`src/rtl/fetch_prefetch_queue.sv`:
```
// Instruction prefetch queue: issues word fetches ahead of decode and
// aligns 16/32-bit instructions at any halfword, including straddles.
module fetch_prefetch_queue #(
    parameter int unsigned     XLEN       = 32,
    parameter int unsigned     DEPTH      = 4,
    parameter int unsigned     MAX_OUT    = 2,
    parameter logic [XLEN-1:0] RESET_PC   = '0,
    parameter bit              COMPRESSED = 1'b1
) (
    input  logic            clk,
    input  logic            Rst_n,
    input  logic            prog_hold,
    input  logic            redirect_valid,
    input  logic [XLEN-1:0] redirect_pc,
    output logic            imem_req,
    output logic [XLEN-1:0] imem_addr,
    input  logic            imem_gnt,
    input  logic            imem_rvalid,
    input  logic [31:0]     imem_rdata,
    output logic            ins_valid,
    output logic [31:0]     ins,
    output logic [XLEN-1:0] ins_pc,
    output logic            ins_comp,
    input  logic            ins_ready
);

    localparam int unsigned PW = (DEPTH > 1) ? $clog2(DEPTH) : 1;
    localparam int unsigned CW = PW + 1;
    localparam logic [CW-1:0] MAXO = CW'(MAX_OUT);
    localparam logic [CW:0]   DEPW = (CW + 1)'(DEPTH);

    typedef logic [PW-1:0] ptr_t;

    logic [31:0]     mem_q [DEPTH];
    ptr_t            rd_q, wr_q;
    logic [CW-1:0]   cnt_q, out_q, drop_q;
    logic [XLEN-1:0] fpc_q, hpc_q;
    logic            off_q;

    logic            flush, issue, push, acc, do_pop;
    logic [CW:0]     inflight;
    logic [31:0]     lo, raw;
    logic [15:0]     nx_lo;
    logic            have1, have2, lo_c, hi_c;
    logic            v, comp, pop;
    logic [XLEN-1:0] tgt;

    assign flush    = prog_hold || redirect_valid;
    assign inflight = {1'b0, cnt_q} + {1'b0, out_q};
    assign imem_req = Rst_n && !flush && (out_q < MAXO) && (inflight < DEPW);
    assign issue    = imem_req && imem_gnt;
    assign push     = imem_rvalid && (drop_q == '0) && !flush;
    assign imem_addr = fpc_q;
    assign tgt      = prog_hold ? RESET_PC : redirect_pc;

    assign lo    = mem_q[rd_q];
    assign nx_lo = mem_q[rd_q + ptr_t'(1)][15:0];
    assign have1 = cnt_q != '0;
    assign have2 = cnt_q >= CW'(2);
    assign lo_c  = lo[1:0] != 2'b11;
    assign hi_c  = lo[17:16] != 2'b11;

    always_comb begin
        raw  = lo;
        v    = 1'b0;
        comp = 1'b0;
        pop  = 1'b0;
        unique case (1'b1)
            !COMPRESSED: begin
                v   = have1;
                pop = 1'b1;
            end
            COMPRESSED && !off_q && lo_c: begin
                raw  = {16'h0000, lo[15:0]};
                v    = have1;
                comp = 1'b1;
            end
            COMPRESSED && !off_q && !lo_c: begin
                v   = have1;
                pop = 1'b1;
            end
            COMPRESSED && off_q && hi_c: begin
                raw  = {16'h0000, lo[31:16]};
                v    = have1;
                comp = 1'b1;
                pop  = 1'b1;
            end
            COMPRESSED && off_q && !hi_c: begin
                raw = {nx_lo, lo[31:16]};
                v   = have2;
                pop = 1'b1;
            end
        endcase
    end

    // A redirect or hold cycle never presents an instruction.
    assign ins_valid = v && !flush;
    assign ins       = ins_valid ? raw : 32'h0;
    assign ins_comp  = ins_valid && comp;
    assign ins_pc    = hpc_q;
    assign acc       = ins_valid && ins_ready;
    assign do_pop    = acc && pop;

    always_ff @(posedge clk or negedge Rst_n) begin
        if (!Rst_n) begin
            for (int i = 0; i < int'(DEPTH); i++) mem_q[i] <= '0;
            rd_q   <= '0;
            wr_q   <= '0;
            cnt_q  <= '0;
            out_q  <= '0;
            drop_q <= '0;
            fpc_q  <= RESET_PC;
            hpc_q  <= RESET_PC;
            off_q  <= 1'b0;
        end else if (flush) begin
            // Anything still in flight belongs to the old stream.
            rd_q   <= '0;
            wr_q   <= '0;
            cnt_q  <= '0;
            out_q  <= out_q - CW'(imem_rvalid);
            drop_q <= out_q - CW'(imem_rvalid);
            fpc_q  <= {tgt[XLEN-1:2], 2'b00};
            hpc_q  <= tgt;
            off_q  <= COMPRESSED ? tgt[1] : 1'b0;
        end else begin
            if (issue) fpc_q <= fpc_q + XLEN'(4);
            out_q <= out_q + CW'(issue) - CW'(imem_rvalid);
            if (imem_rvalid && drop_q != '0) drop_q <= drop_q - CW'(1);
            if (push) begin
                mem_q[wr_q] <= imem_rdata;
                wr_q        <= wr_q + ptr_t'(1);
            end
            if (do_pop) rd_q <= rd_q + ptr_t'(1);
            cnt_q <= cnt_q + CW'(push) - CW'(do_pop);
            if (acc) begin
                hpc_q <= hpc_q + (comp ? XLEN'(2) : XLEN'(4));
                off_q <= comp ? !off_q : off_q;
            end
        end
    end

endmodule

```
`config.mk`:
```
export PLATFORM = asap7
export DESIGN_NAME = fetch_prefetch_queue
export DESIGN_NICKNAME = d
export VERILOG_FILES = /design/src/rtl/fetch_prefetch_queue.sv
export SDC_FILE = /design/constraint.sdc
export NUM_CORES = 1
export LEC_CHECK = 0
export ABC_AREA = 1
export BUFFER_PORTS_ARGS = -buffer_cell BUFx2_ASAP7_75t_R
export CORE_MARGIN = 0.5
export CORE_UTILIZATION = 55
export CORNER = TC
export DETAILED_ROUTE_END_ITERATION = 8
export PLACE_DENSITY = 0.77
export SYNTH_ARGS = -nofsm -noshare
export SYNTH_HDL_FRONTEND = slang
export SYNTH_SLANG_ARGS = --single-unit
export TNS_END_PERCENT = 30
```
`constraint.sdc`:
```
# times in ps, capacitances in fF
create_clock -name clk -period 950 [get_ports clk]
set_clock_uncertainty 15 [all_clocks]
set_input_delay 47.5 -clock clk [delete_from_list [all_inputs] [get_ports clk]]
set_output_delay 47.5 -clock clk [all_outputs]
set_load 0.5 [all_outputs]
```
==> results of run 1 <==
[cell families after synthesis]
logic type	count (synthesis)
xor+xnor	8
other cells	2
fa+ha+maj	2
flops	204
simple gates	484
compound gates	552
buf+inv	228
[layout make-up]
class / instances / area (um^2) / share of cell area, %
tap: 136 / 3.97 / 1.71
sequential: 204 / 77.3 / 33.3
clock inverter: 1 / 0.0875 / 0.0377
clock buffer: 39 / 6.15 / 2.65
multi-input combinational: 1046 / 100 / 43.3
tie: 206 / 9.01 / 3.88
timing repair buffer: 392 / 29.0 / 12.5
inverter: 139 / 6.17 / 2.66
[state kept, by name, indices dropped and copies added (netlist names)]
signal	cells
off_q	1
out_q	3
drop_q	3
mem_q	128
ins_pc	32
rd_q	2
imem_addr	30
cnt_q	3
wr_q	2
[cells in the final DEF (no fill, tap or decap), types with 42 or more instances in the layout]
cell,synthesis,final
AND2x2,56,56
TIEHIx1,1,204
AND3x1,62,62
INVx1,136,135
OAI21x1,42,42
DFFASRHQNx1,204,204
OA21x2,92,92
NOR2x1,267,267
AO21x1,299,299
AOI21x1,74,74
BUFx2,82,382
NAND2x1,56,56
[through the flow]
step	setup WS [ps]	instance area, um^2	cells	power, mW
after floorplan	525	200	1684	0.513
after global placement	258	210	1911	0.554
after detailed placement	247	210	1911	0.557
after CTS	218	232	2160	0.783
after global routing	185	232	2163	0.809
final	203	232	2163	0.785
[power by group through the flow]
stage          registers, mW  clock network, mW  logic, mW
2_1_floorplan          0.304                  0      0.209
3_3_place_gp           0.308                  0      0.246
3_5_place_dp           0.308                  0      0.248
4_1_cts                0.304              0.213      0.266
5_1_grt                0.306              0.223      0.280
6_report               0.304              0.213      0.268
[final timing paths]
check,startpoint,to,slack [ps]
max reg2reg,rd_q[1],ins_pc[15],240
max,rd_q[1],ins[17],203
min in group asynchronous,Rst_n,out_q[1],13
min,prog_hold,cnt_q[1],6
min reg2reg,imem_addr[4],imem_addr[4],43
max in group asynchronous,Rst_n,ins_pc[14],824
[worst reg2reg max path: cells and delay by family, from the launching register on]
| family | cells | stage delay (ps) |
|---|---|---|
| AND/OR/NAND/NOR | 7 | 236 |
| flip-flops | 1 | 144 |
| buffers and inverters | 3 | 205 |
| AO/OA/AOI/OAI | 3 | 89 |
[synthesized netlist by cell type (6+ instances only)]
library cell / number
INVx1: 136
OA21x2: 92
OAI21x1: 42
NAND2x1: 56
OR3x1: 12
NOR2x1: 267
AND2x2: 56
DFFASRHQNx1: 204
OR2x2: 6
AO22x1: 8
AO21x1: 299
AOI21x1: 74
OAI22x1: 7
NAND3x1: 7
AND3x1: 62
BUFx2: 82
OA211x2: 8
[metal layers]
layer	up-vias	part of all wire, %
M6	0	0
M3	1198	51
M4	185	12
M1	5804	-
M5	0	3.1
M2	8512	34
M7	-	0
==> metrics.md, run 1 <==
| Metric | Value |
|---|---|
| Io pins | 170 |
| Crit start category | flop |
| Crit. End Element | output port |
| Pint | 529 uW |
| Final critical-path share of the clock period | 78.6% |
| CTS tree | built |
| Nets | 2088 |
| Ys Warns | 1 |
| Placer Congestion | 0.621 |
| Per-cell routed wire length | 2.13 um |
| Buf+Inv Stages, Crit Path | 4 |
| Seq cells post-synth | 204 |
| Largest family of logic cells by synthesized area | compound AO/OA/AOI/OAI gates |
| Hold buffer count at cts | 209 |
| Mapped Area | 191 um^2 |
| Initial core utilization | 55.9% |
| F_max | 1.34 GHz |
| CTS Sinks | 204 |
| Core area | 341 um^2 |
| Synth Area per Inst | 0.129 um^2 |
| M3 Use GR | 30.1% |
| Fin. max-slew vios | 0 |
| Max_slew headroom | 19.5% |
| Max-cap violations | 0 |
| Layout area overhead | 21.7% |
| Post-CTS Setup Repair Bufs | 0 |
| Root Buffer | BUFx4 |
| Cell variety after synth | 37 |
| Max VDD drop | 0.00113 V |
| XOR/XNOR Fraction of Synth Area | 0.673% |
| Grt total ovfl | 0 |
| Cell row count | 68 |
| Clock buffer depth | 3 |
| DRT Pass-1 Iters | 4 |
| Fin crit period | 747 ps |
| Asr flop ratio synth | 100% |
| Final WL | 4600 um |
| Worst-path cell chain | INVx2 > BUFx6f > NOR2x1 > NOR2x1 > INVx1 > OA21x2 > OAI22x1 > AND2x2 > BUFx2 |
| Via-per-instance ratio | 7.26 |
| Busiest layer in global routing | M2 |
| Power per standard cell area | 3380 nW/um^2 |
| Final HPWL DP | 3040 um |
| Post-Syn Instances | 1480 |
| Top-area cell type share of the netlist area | 40.6% |
| CP Data Arrival Time | 685 ps |
| Req. time, crit path | 888 ps |
| Fraction of layout cells with a size suffix above 1 | 30.2% |
| Crit-path most repeated cell | NOR2x1 |
| Number of buffers created by CTS | 26 |
| Die width | 19.6 um |
| Total GRT Usage | 14.2% |
| Pin count of the biggest net entering global routing | 89 |
| Most common flop cell mapped by yosys | DFFASRHQNx1 |
| Crit-path max cell delay | 154 ps |
| Clock insertion delay at the later pin of the skew report | 100 ps |
| First-pass GRT wire length | 7180 um |
| H-tree depth | 1 |
| M2 Use GR | 33.9% |
| Leading area contributor after synthesis | DFFASRHQNx1 |
| WP depth | 9 |
| Slowest CP cell | DFFASRHQNx1 |
| R2r worst-path depth | 13 |
| Comb pwr share | 34.1% |
| Worst slew pin tran | 257 ps |
| M4 WL | 574 um |
| DRT antenna net count | 0 |
| Tightest Hold Check Type | primary input to flop |
| RSZ-0062 raised after global routing | no |
| Post-route DRC | 0 |
| Final hold vios | 0 |
| M3 wire len | 2330 um |
| NetSw | 256 uW |
| Drt first-iter violations | 379 |
| Max FO, Critical Path | 67 |
| Outcome | finished clean |
| Antenna diode count | 0 |
| M4 Use GR | 2.69% |
| Post-synthesis simple-gate area fraction | 22.8% |
| Share of total power in sequential cells | 38.7% |
| M2 Wirelength | 1560 um |
| Leakage power | 183 nW |
| Port Buffer Count | 167 |
| Sequential share of the synthesized area | 40.6% |
| Clock Power Share | 27.1% |
| Synth top area cells | DFFASRHQNx1, AO21x1, NOR2x1 |
| WHS | 5.82 ps |
| Switching part of the total | 32.6% |
| Die Span Y | 19.6 um |
| Clock-pin slew on the worst setup and hold paths | 15 ps |
| Top delay family on crit path | buffers and inverters |
| Number of global-route vias before repair | 14400 |
| Adder-Cell Fraction of Synth Area | 0.214% |
| CP Class | flop to output port |
| Setup violators final | 0 |
| Vias | 15700 |
| Compound-gate portion of the synthesized area | 29.0% |
| Setup_tns | 0 ps |
| Final core occ | 68.0% |
| Fill cells | 1820 |
| Die ar. | 385 um^2 |
| Hold path depth | 4 |
Power figures use the tool's default switching activity.
==> inputs of run 2 (changes only) <==
--- a/config.mk
+++ b/config.mk
@@ -5,13 +5,13 @@
 export SDC_FILE = /design/constraint.sdc
 export NUM_CORES = 1
 export LEC_CHECK = 0
-export ABC_AREA = 1
+export ABC_AREA = 0
 export BUFFER_PORTS_ARGS = -buffer_cell BUFx2_ASAP7_75t_R
 export CORE_MARGIN = 0.5
-export CORE_UTILIZATION = 55
+export CORE_UTILIZATION = 54
 export CORNER = TC
 export DETAILED_ROUTE_END_ITERATION = 8
-export PLACE_DENSITY = 0.77
+export PLACE_DENSITY = 0.79
 export SYNTH_ARGS = -nofsm -noshare
 export SYNTH_HDL_FRONTEND = slang
 export SYNTH_SLANG_ARGS = --single-unit
==> constraint.sdc (replaced) <==
# times in ps, capacitances in fF
create_clock -name clk -period 613 [get_ports clk]
set_clock_uncertainty 15 [all_clocks]
set_input_delay 30.65 -clock clk [delete_from_list [all_inputs] [get_ports clk]]
set_output_delay 30.65 -clock clk [all_outputs]
set_load 0.5 [all_outputs]
==> run 2 against run 1 <==
Effect of this change:
- the flow now finishes with violations (hold timing)
- global-route usage grew 0.49 points
- sequential power grew 47%
- first-iteration DRC count shrank 16%
- sequential share of layout area is essentially flat
- setup slack lost 140 ps
- largest power group unchanged
- routed wire length grew 2.8%
- register-to-register slack lost 160 ps
- count of clock-buffer cells in the layout grew 3
- combinational power grew 33%
- design area is essentially flat
==> metrics.md, run 2 <==
| Metric | Value |
|---|---|
| Max-cap violations | 0 |
| Comb pwr share | 31.0% |
| Reg-to-Reg End | ins_pc[27] |
| Final HPWL DP | 2930 um |
| Final critical-path share of the clock period | 90.5% |
| Power per standard cell area | 4950 nW/um^2 |
| Req. time, crit path | 567 ps |
| Grt total ovfl | 0 |
| Placed Cells | 1794 |
| Layout Cells excl Fill | 2133 |
| Number of buffers created by CTS | 26 |
| Leakage power | 188 nW |
| Worst reg2reg path startpoint | rd_q[0] |
| Ys Warns | 1 |
| H-tree depth | 1 |
| DRT antenna net count | 0 |
| CP Class | flop to output port |
| Via-per-instance ratio | 7.50 |
| Fraction of layout cells with a size suffix above 1 | 38.5% |
| Setup violators final | 0 |
| Per-cell routed wire length | 2.22 um |
| Seq cells post-synth | 204 |
| Cell row count | 68 |
| Final Power | 1.15 mW |
| Root Buffer | BUFx4 |
| Crit start category | flop |
| Post-Layout Inst Area | 232 um^2 |
| WHS | -1.45 ps |
| R2r worst-path depth | 9 |
| Worst slew pin tran | 250 ps |
| Vias | 16000 |
| Max_slew headroom | 22.0% |
| Crit. End Element | output port |
| Post-route DRC | 0 |
| Synth top area cells | DFFASRHQNx1, AO21x1, NOR2x1 |
| Antenna diode count | 0 |
| First-pass GRT wire length | 7410 um |
| Pin count of the biggest net entering global routing | 118 |
| Post-synth top cells | AO21x1, DFFASRHQNx1, NOR2x1 |
| Pint | 784 uW |
| Port Buffer Count | 167 |
| Failing checks | hold timing |
| Sequential share of the synthesized area | 41.9% |
| CTS Sinks | 204 |
| Most flops, register | mem_q |
| M2 Wirelength | 1420 um |
| Die Span Y | 19.5 um |
| Placer Congestion | 0.621 |
| M4 WL | 633 um |
| Max VDD drop | 0.00237 V |
| Nets | 2053 |
| Clock insertion delay at the later pin of the skew report | 98 ps |
| CP Data Arrival Time | 509 ps |
| Cell with the most instances after synthesis | AO21x1 |
| Most common flop cell mapped by yosys | DFFASRHQNx1 |
| Max FO, Critical Path | 117 |
| RSZ-0062 raised after global routing | no |
| Reg2reg setup slack | 81 ps |
| CTS tree | built |
| Top-area cell type share of the netlist area | 41.9% |
| Post-Syn Instances | 1376 |
| F_max | 1.80 GHz |
| Final core occ | 68.6% |
| Layout area overhead | 25.6% |
| Die ar. | 380 um^2 |
| Area after DPL | 204 um^2 |
| Die width | 19.5 um |
| Mapped Area | 185 um^2 |
| M3 wire len | 2510 um |
| Clock Power Share | 30.1% |
| Final hold vios | 4 |
| Setup_tns | 0 ps |
| Fin. max-slew vios | 0 |
| Most common cell after layout, fill and taps aside | BUFx2 |
| Number of global-route vias before repair | 14500 |
| Cell variety after synth | 36 |
| Clock-pin slew on the worst setup and hold paths | 16 ps |
| Clock buffer depth | 3 |
| Post-CTS Setup Repair Bufs | 0 |
| DRT Pass-1 Iters | 4 |
| Drt first-iter violations | 319 |
| NetSw | 363 uW |
| Leading area contributor after synthesis | DFFASRHQNx1 |
| Highest metal used | M5 |
| Asr flop ratio synth | 100% |
| Final WL | 4730 um |
| Fin crit period | 555 ps |
| Total GRT Usage | 14.7% |
| Largest register FFs | 128 |
| Synth Area per Inst | 0.134 um^2 |
| Core area | 338 um^2 |
| Tightest Hold Check Type | primary input to asynchronous set/reset pin |
| Switching part of the total | 31.7% |
| Io pins | 170 |
| Outcome | finished with violations |
| Share of total power in sequential cells | 38.9% |
| Commonest cells after routing, fill and taps aside | BUFx2, AO21x1, DFFASRHQNx1, TIEHIx1, NOR2x1 |
| Initial core utilization | 54.6% |
## run 2: cell count changes in the layout (fill, tap and decap cells not counted), moves of 32 or more
cell and delta:
AO21x1 -93, OR3x1 +32, BUFx2 +85, OA211x2 +91
NAND2x1 +68, OA21x2 -48, AND3x1 -48, AOI21x1 -57
NOR2x1 -123
## run 2: logic make-up after synthesis
group,count (synthesis),share of synthesized area (%)
other cells,2,0.0474
flops,204,41.9
xor+xnor,17,1.48
simple gates,452,22.0
buf+inv,237,7.32
compound gates,462,27.0
fa+ha+maj,2,0.221
## run 2: worst max-delay path by stage
stage,from,end,slack (ps),depth (start not counted)
2_1_floorplan,imem_addr[3],imem_addr[31],166,9
3_3_place_gp,rd_q[0],cnt_q[2],114,11
3_5_place_dp,rd_q[0],cnt_q[2],104,11
4_1_cts,rd_q[0],ins[12],15,8
5_1_grt,rd_q[0],ins[14],37,8
6_report,rd_q[0],ins[14],58,8
## run 2: area by class of cell
class                           instances  area, um^2
Fill cell                            1596         106
Multi-Input combinational cell        933        93.9
Sequential cell                       204        77.3
Timing Repair Buffer                  479        35.4
Tie cell                              206        9.01
Clock buffer                           42        6.47
Inverter                              130        5.72
Tap cell                              136        3.97
Clock inverter                          3       0.233
## run 2: repair_timing
action	in CTS	in global routing
gates resized for setup	0	3
endpoints found under the setup margin	0	34
endpoints found under the hold margin	229	2
hold buffers	292	2
## run 2: critical path, stage by stage (launching register included)
cell and delay (ps):
DFFASRHQNx1 73, BUFx10 50, AND2x2 42, AO211x2 28, AOI221x1 20, OA211x2 39
NOR2x2 35, OA211x2 72, BUFx2 22
## run 2: metrics by stage
step,worst slack (ps),hold slack [ps]
after floorplan,166,-5.51
after CTS,15.4,0.0921
final,58.3,-1.45
after detailed placement,104,27.2
after global routing,36.7,0.823
after global placement,114,27.0
## run 2: routing by layer
metal	GRT usage [%]	vias up
M1	-	5748
M2	32.2	8566
M3	32.8	1481
M4	2.96	197
M5	3.60	0
M6	0	0
M7	0	-
## run 2: power groups by stage
stage	logic [mW]	registers, mW	clock network (mW)
final	0.356	0.447	0.345
after global routing	0.369	0.450	0.359
after CTS	0.349	0.445	0.345
after detailed placement	0.313	0.452	0
after global placement	0.311	0.452	0
after floorplan	0.255	0.444	0
==> inputs of run 3 (changes only) <==
--- a/config.mk
+++ b/config.mk
@@ -7,11 +7,13 @@
 export LEC_CHECK = 0
 export ABC_AREA = 0
 export BUFFER_PORTS_ARGS = -buffer_cell BUFx2_ASAP7_75t_R
+export CELL_PAD_IN_SITES_DETAIL_PLACEMENT = 0
+export CELL_PAD_IN_SITES_GLOBAL_PLACEMENT = 1
 export CORE_MARGIN = 0.5
-export CORE_UTILIZATION = 54
+export CORE_UTILIZATION = 43
 export CORNER = TC
 export DETAILED_ROUTE_END_ITERATION = 8
-export PLACE_DENSITY = 0.79
+export PLACE_DENSITY_LB_ADDON = 0.1
 export SYNTH_ARGS = -nofsm -noshare
 export SYNTH_HDL_FRONTEND = slang
 export SYNTH_SLANG_ARGS = --single-unit
==> run 3 against run 2 <==
Effect of this change:
- the flow now finishes without violations
- critical path depth stayed put
- design area is 1.5% higher
- first-iteration DRC count is 12% higher
- critical path type unchanged
==> metrics.md, run 3 (synthesized netlist as in run 2, its figures left out) <==
| Metric | Value |
|---|---|
| Clock insertion delay at the later pin of the skew report | 104 ps |
| Fill cells | 2427 |
| Final hold vios | 0 |
| Max FO, Critical Path | 63 |
| Drt first-iter violations | 357 |
| Die ar. | 472 um^2 |
| Antenna diode count | 0 |
| Placer Congestion | 0.558 |
| Crit. End Element | output port |
| Setup violators final | 0 |
| Fin crit period | 576 ps |
| Crit-path max cell delay | 95 ps |
| Leakage power | 191 nW |
| Max VDD drop | 0.00183 V |
| Largest register FFs | 128 |
| Worst-path cell chain | BUFx6f > BUFx3 > OR2x2 > OAI21x1 > AO21x1 > AO32x1 > AND2x2 > BUFx2 |
| Cell row count | 76 |
| CP startpoint | rd_q[0] |
| CTS Sinks | 204 |
| Slowest CP cell | BUFx3 |
| Per-cell routed wire length | 2.32 um |
| Root Buffer | BUFx4 |
| RSZ-0062 raised after global routing | no |
| Final HPWL DP | 3230 um |
| H-tree depth | 1 |
| F_max | 1.73 GHz |
| Final critical-path share of the clock period | 94.0% |
| Die width | 21.7 um |
| Initial core utilization | 43.5% |
| Worst reg2reg path startpoint | imem_addr[3] |
| Io pins | 170 |
| Vias | 15800 |
| Number of buffers created by CTS | 27 |
| Max-cap violations | 0 |
| Worst slew pin tran | 220 ps |
| Post-route DRC | 0 |
| HP Start | imem_rdata[10] |
| First-pass GRT wire length | 7790 um |
| Grt total ovfl | 0 |
| Nets | 2097 |
| Final WL | 5090 um |
| Pin count of the biggest net entering global routing | 133 |
| Number of global-route vias before repair | 14500 |
| Via-per-instance ratio | 7.23 |
| Power per standard cell area | 4820 nW/um^2 |
| CTS tree | built |
| Max_slew headroom | 31.3% |
| Layout area overhead | 27.5% |
| Port Buffer Count | 167 |
| Clock-pin slew on the worst setup and hold paths | 16 ps |
| Fraction of layout cells with a size suffix above 1 | 39.7% |
| Crit start category | flop |
| Most flops, register | mem_q |
| DRT antenna net count | 0 |
| Outcome | finished clean |
| Total GRT Usage | 12.7% |
| CP Class | flop to output port |
| Tightest Hold Check Type | primary input to flop |
| Commonest cells after routing, fill and taps aside | BUFx2, AO21x1, DFFASRHQNx1, TIEHIx1, NOR2x1 |
| Setup_tns | 0 ps |
| Clock buffer depth | 3 |
| CP Data Arrival Time | 531 ps |
| Placed Cells | 1811 |
| Layout Cells excl Fill | 2190 |
| Fin. max-slew vios | 0 |
| Req. time, crit path | 567 ps |
| Most common cell after layout, fill and taps aside | BUFx2 |
| Core area | 424 um^2 |
| Die Span Y | 21.7 um |
| DRT Pass-1 Iters | 4 |
[run 3: cell types whose count changed in the layout (fill, tap and decap cells not counted), moves of 2 or more]
| cell | change |
|---|---|
| BUFx2 | +45 |
| BUFx10 | -2 |
| BUFx8 | -2 |
| INVx3 | -2 |
| BUFx3 | -4 |
| BUFx6f | +5 |
| AND2x4 | -2 |
| AND2x2 | +2 |
[run 3: final timing paths]
check / to / slack [ps] / depth (start not counted)
worst max-delay path: ins[31] / 37 / 8
worst min-delay path: mem_q[42] / 6 / 6
worst max register to register: imem_addr[31] / 110 / 8
worst min register to register: imem_addr[21] / 51 / 1
max in group asynchronous: mem_q[35] / 409 / 8
min in group asynchronous: wr_q[0] / 13 / 6
[run 3: cell type report]
cell class | instances | area, um^2 | area share (%)
Multi-Input combinational cell | 933 | 93.8 | 39.8
Timing Repair Buffer | 522 | 38.8 | 16.5
Clock buffer | 41 | 5.93 | 2.52
Tie cell | 206 | 9.01 | 3.83
Tap cell | 152 | 4.43 | 1.88
Inverter | 130 | 5.72 | 2.43
Sequential cell | 204 | 77.3 | 32.8
Clock inverter | 2 | 0.437 | 0.186
[run 3: metrics by stage]
| step | utilization [%] | power (mW) | worst slack, ps | instance area [um^2] | hold slack, ps |
|---|---|---|---|---|---|
| floorplan | - | 0.699 | 166 | 194 | -5.51 |
| detailed placement | 48.2 | 0.770 | 129 | 205 | 23.2 |
| global route | 55.5 | 1.17 | 7.95 | 235 | 0.00713 |
| CTS | 55.2 | 1.14 | 25.6 | 234 | 0.0344 |
| global placement | 48.2 | 0.772 | 134 | 205 | 23.6 |
| finish | 55.5 | 1.14 | 36.6 | 235 | 6.47 |
[run 3: routing by layer]
metal / wire length, um / up-vias / global-route usage (%)
M7: 0 / - / 0
M6: 0 / 0 / 0
M5: 113 / 0 / 2.03
M4: 423 / 129 / 2.19
M3: 2690 / 944 / 28.5
M2: 1870 / 8928 / 28.9
M1: - / 5833 / -
[run 3: report_power, final]
group	total (mW)	switching, mW	internal (mW)
Combinational	0.363	0.168	0.195
Sequential	0.445	0.0507	0.395
Clock	0.327	0.147	0.180
[run 3: critical path, delay by kind of cell (launching register included)]
kind | cells | cell delay [ps]
buffers and inverters | 3 | 156
AOI/OAI and AO/OA | 3 | 87
and+or+nand+nor | 2 | 72
DFF | 1 | 70
[run 3: repair_timing]
action / CTS / global route
setup buffers: 0 / 0
gates resized for setup: 0 / 0
hold endpoints to repair: 400 / 34
hold buffers: 320 / 16
setup endpoints to repair: 0 / 0
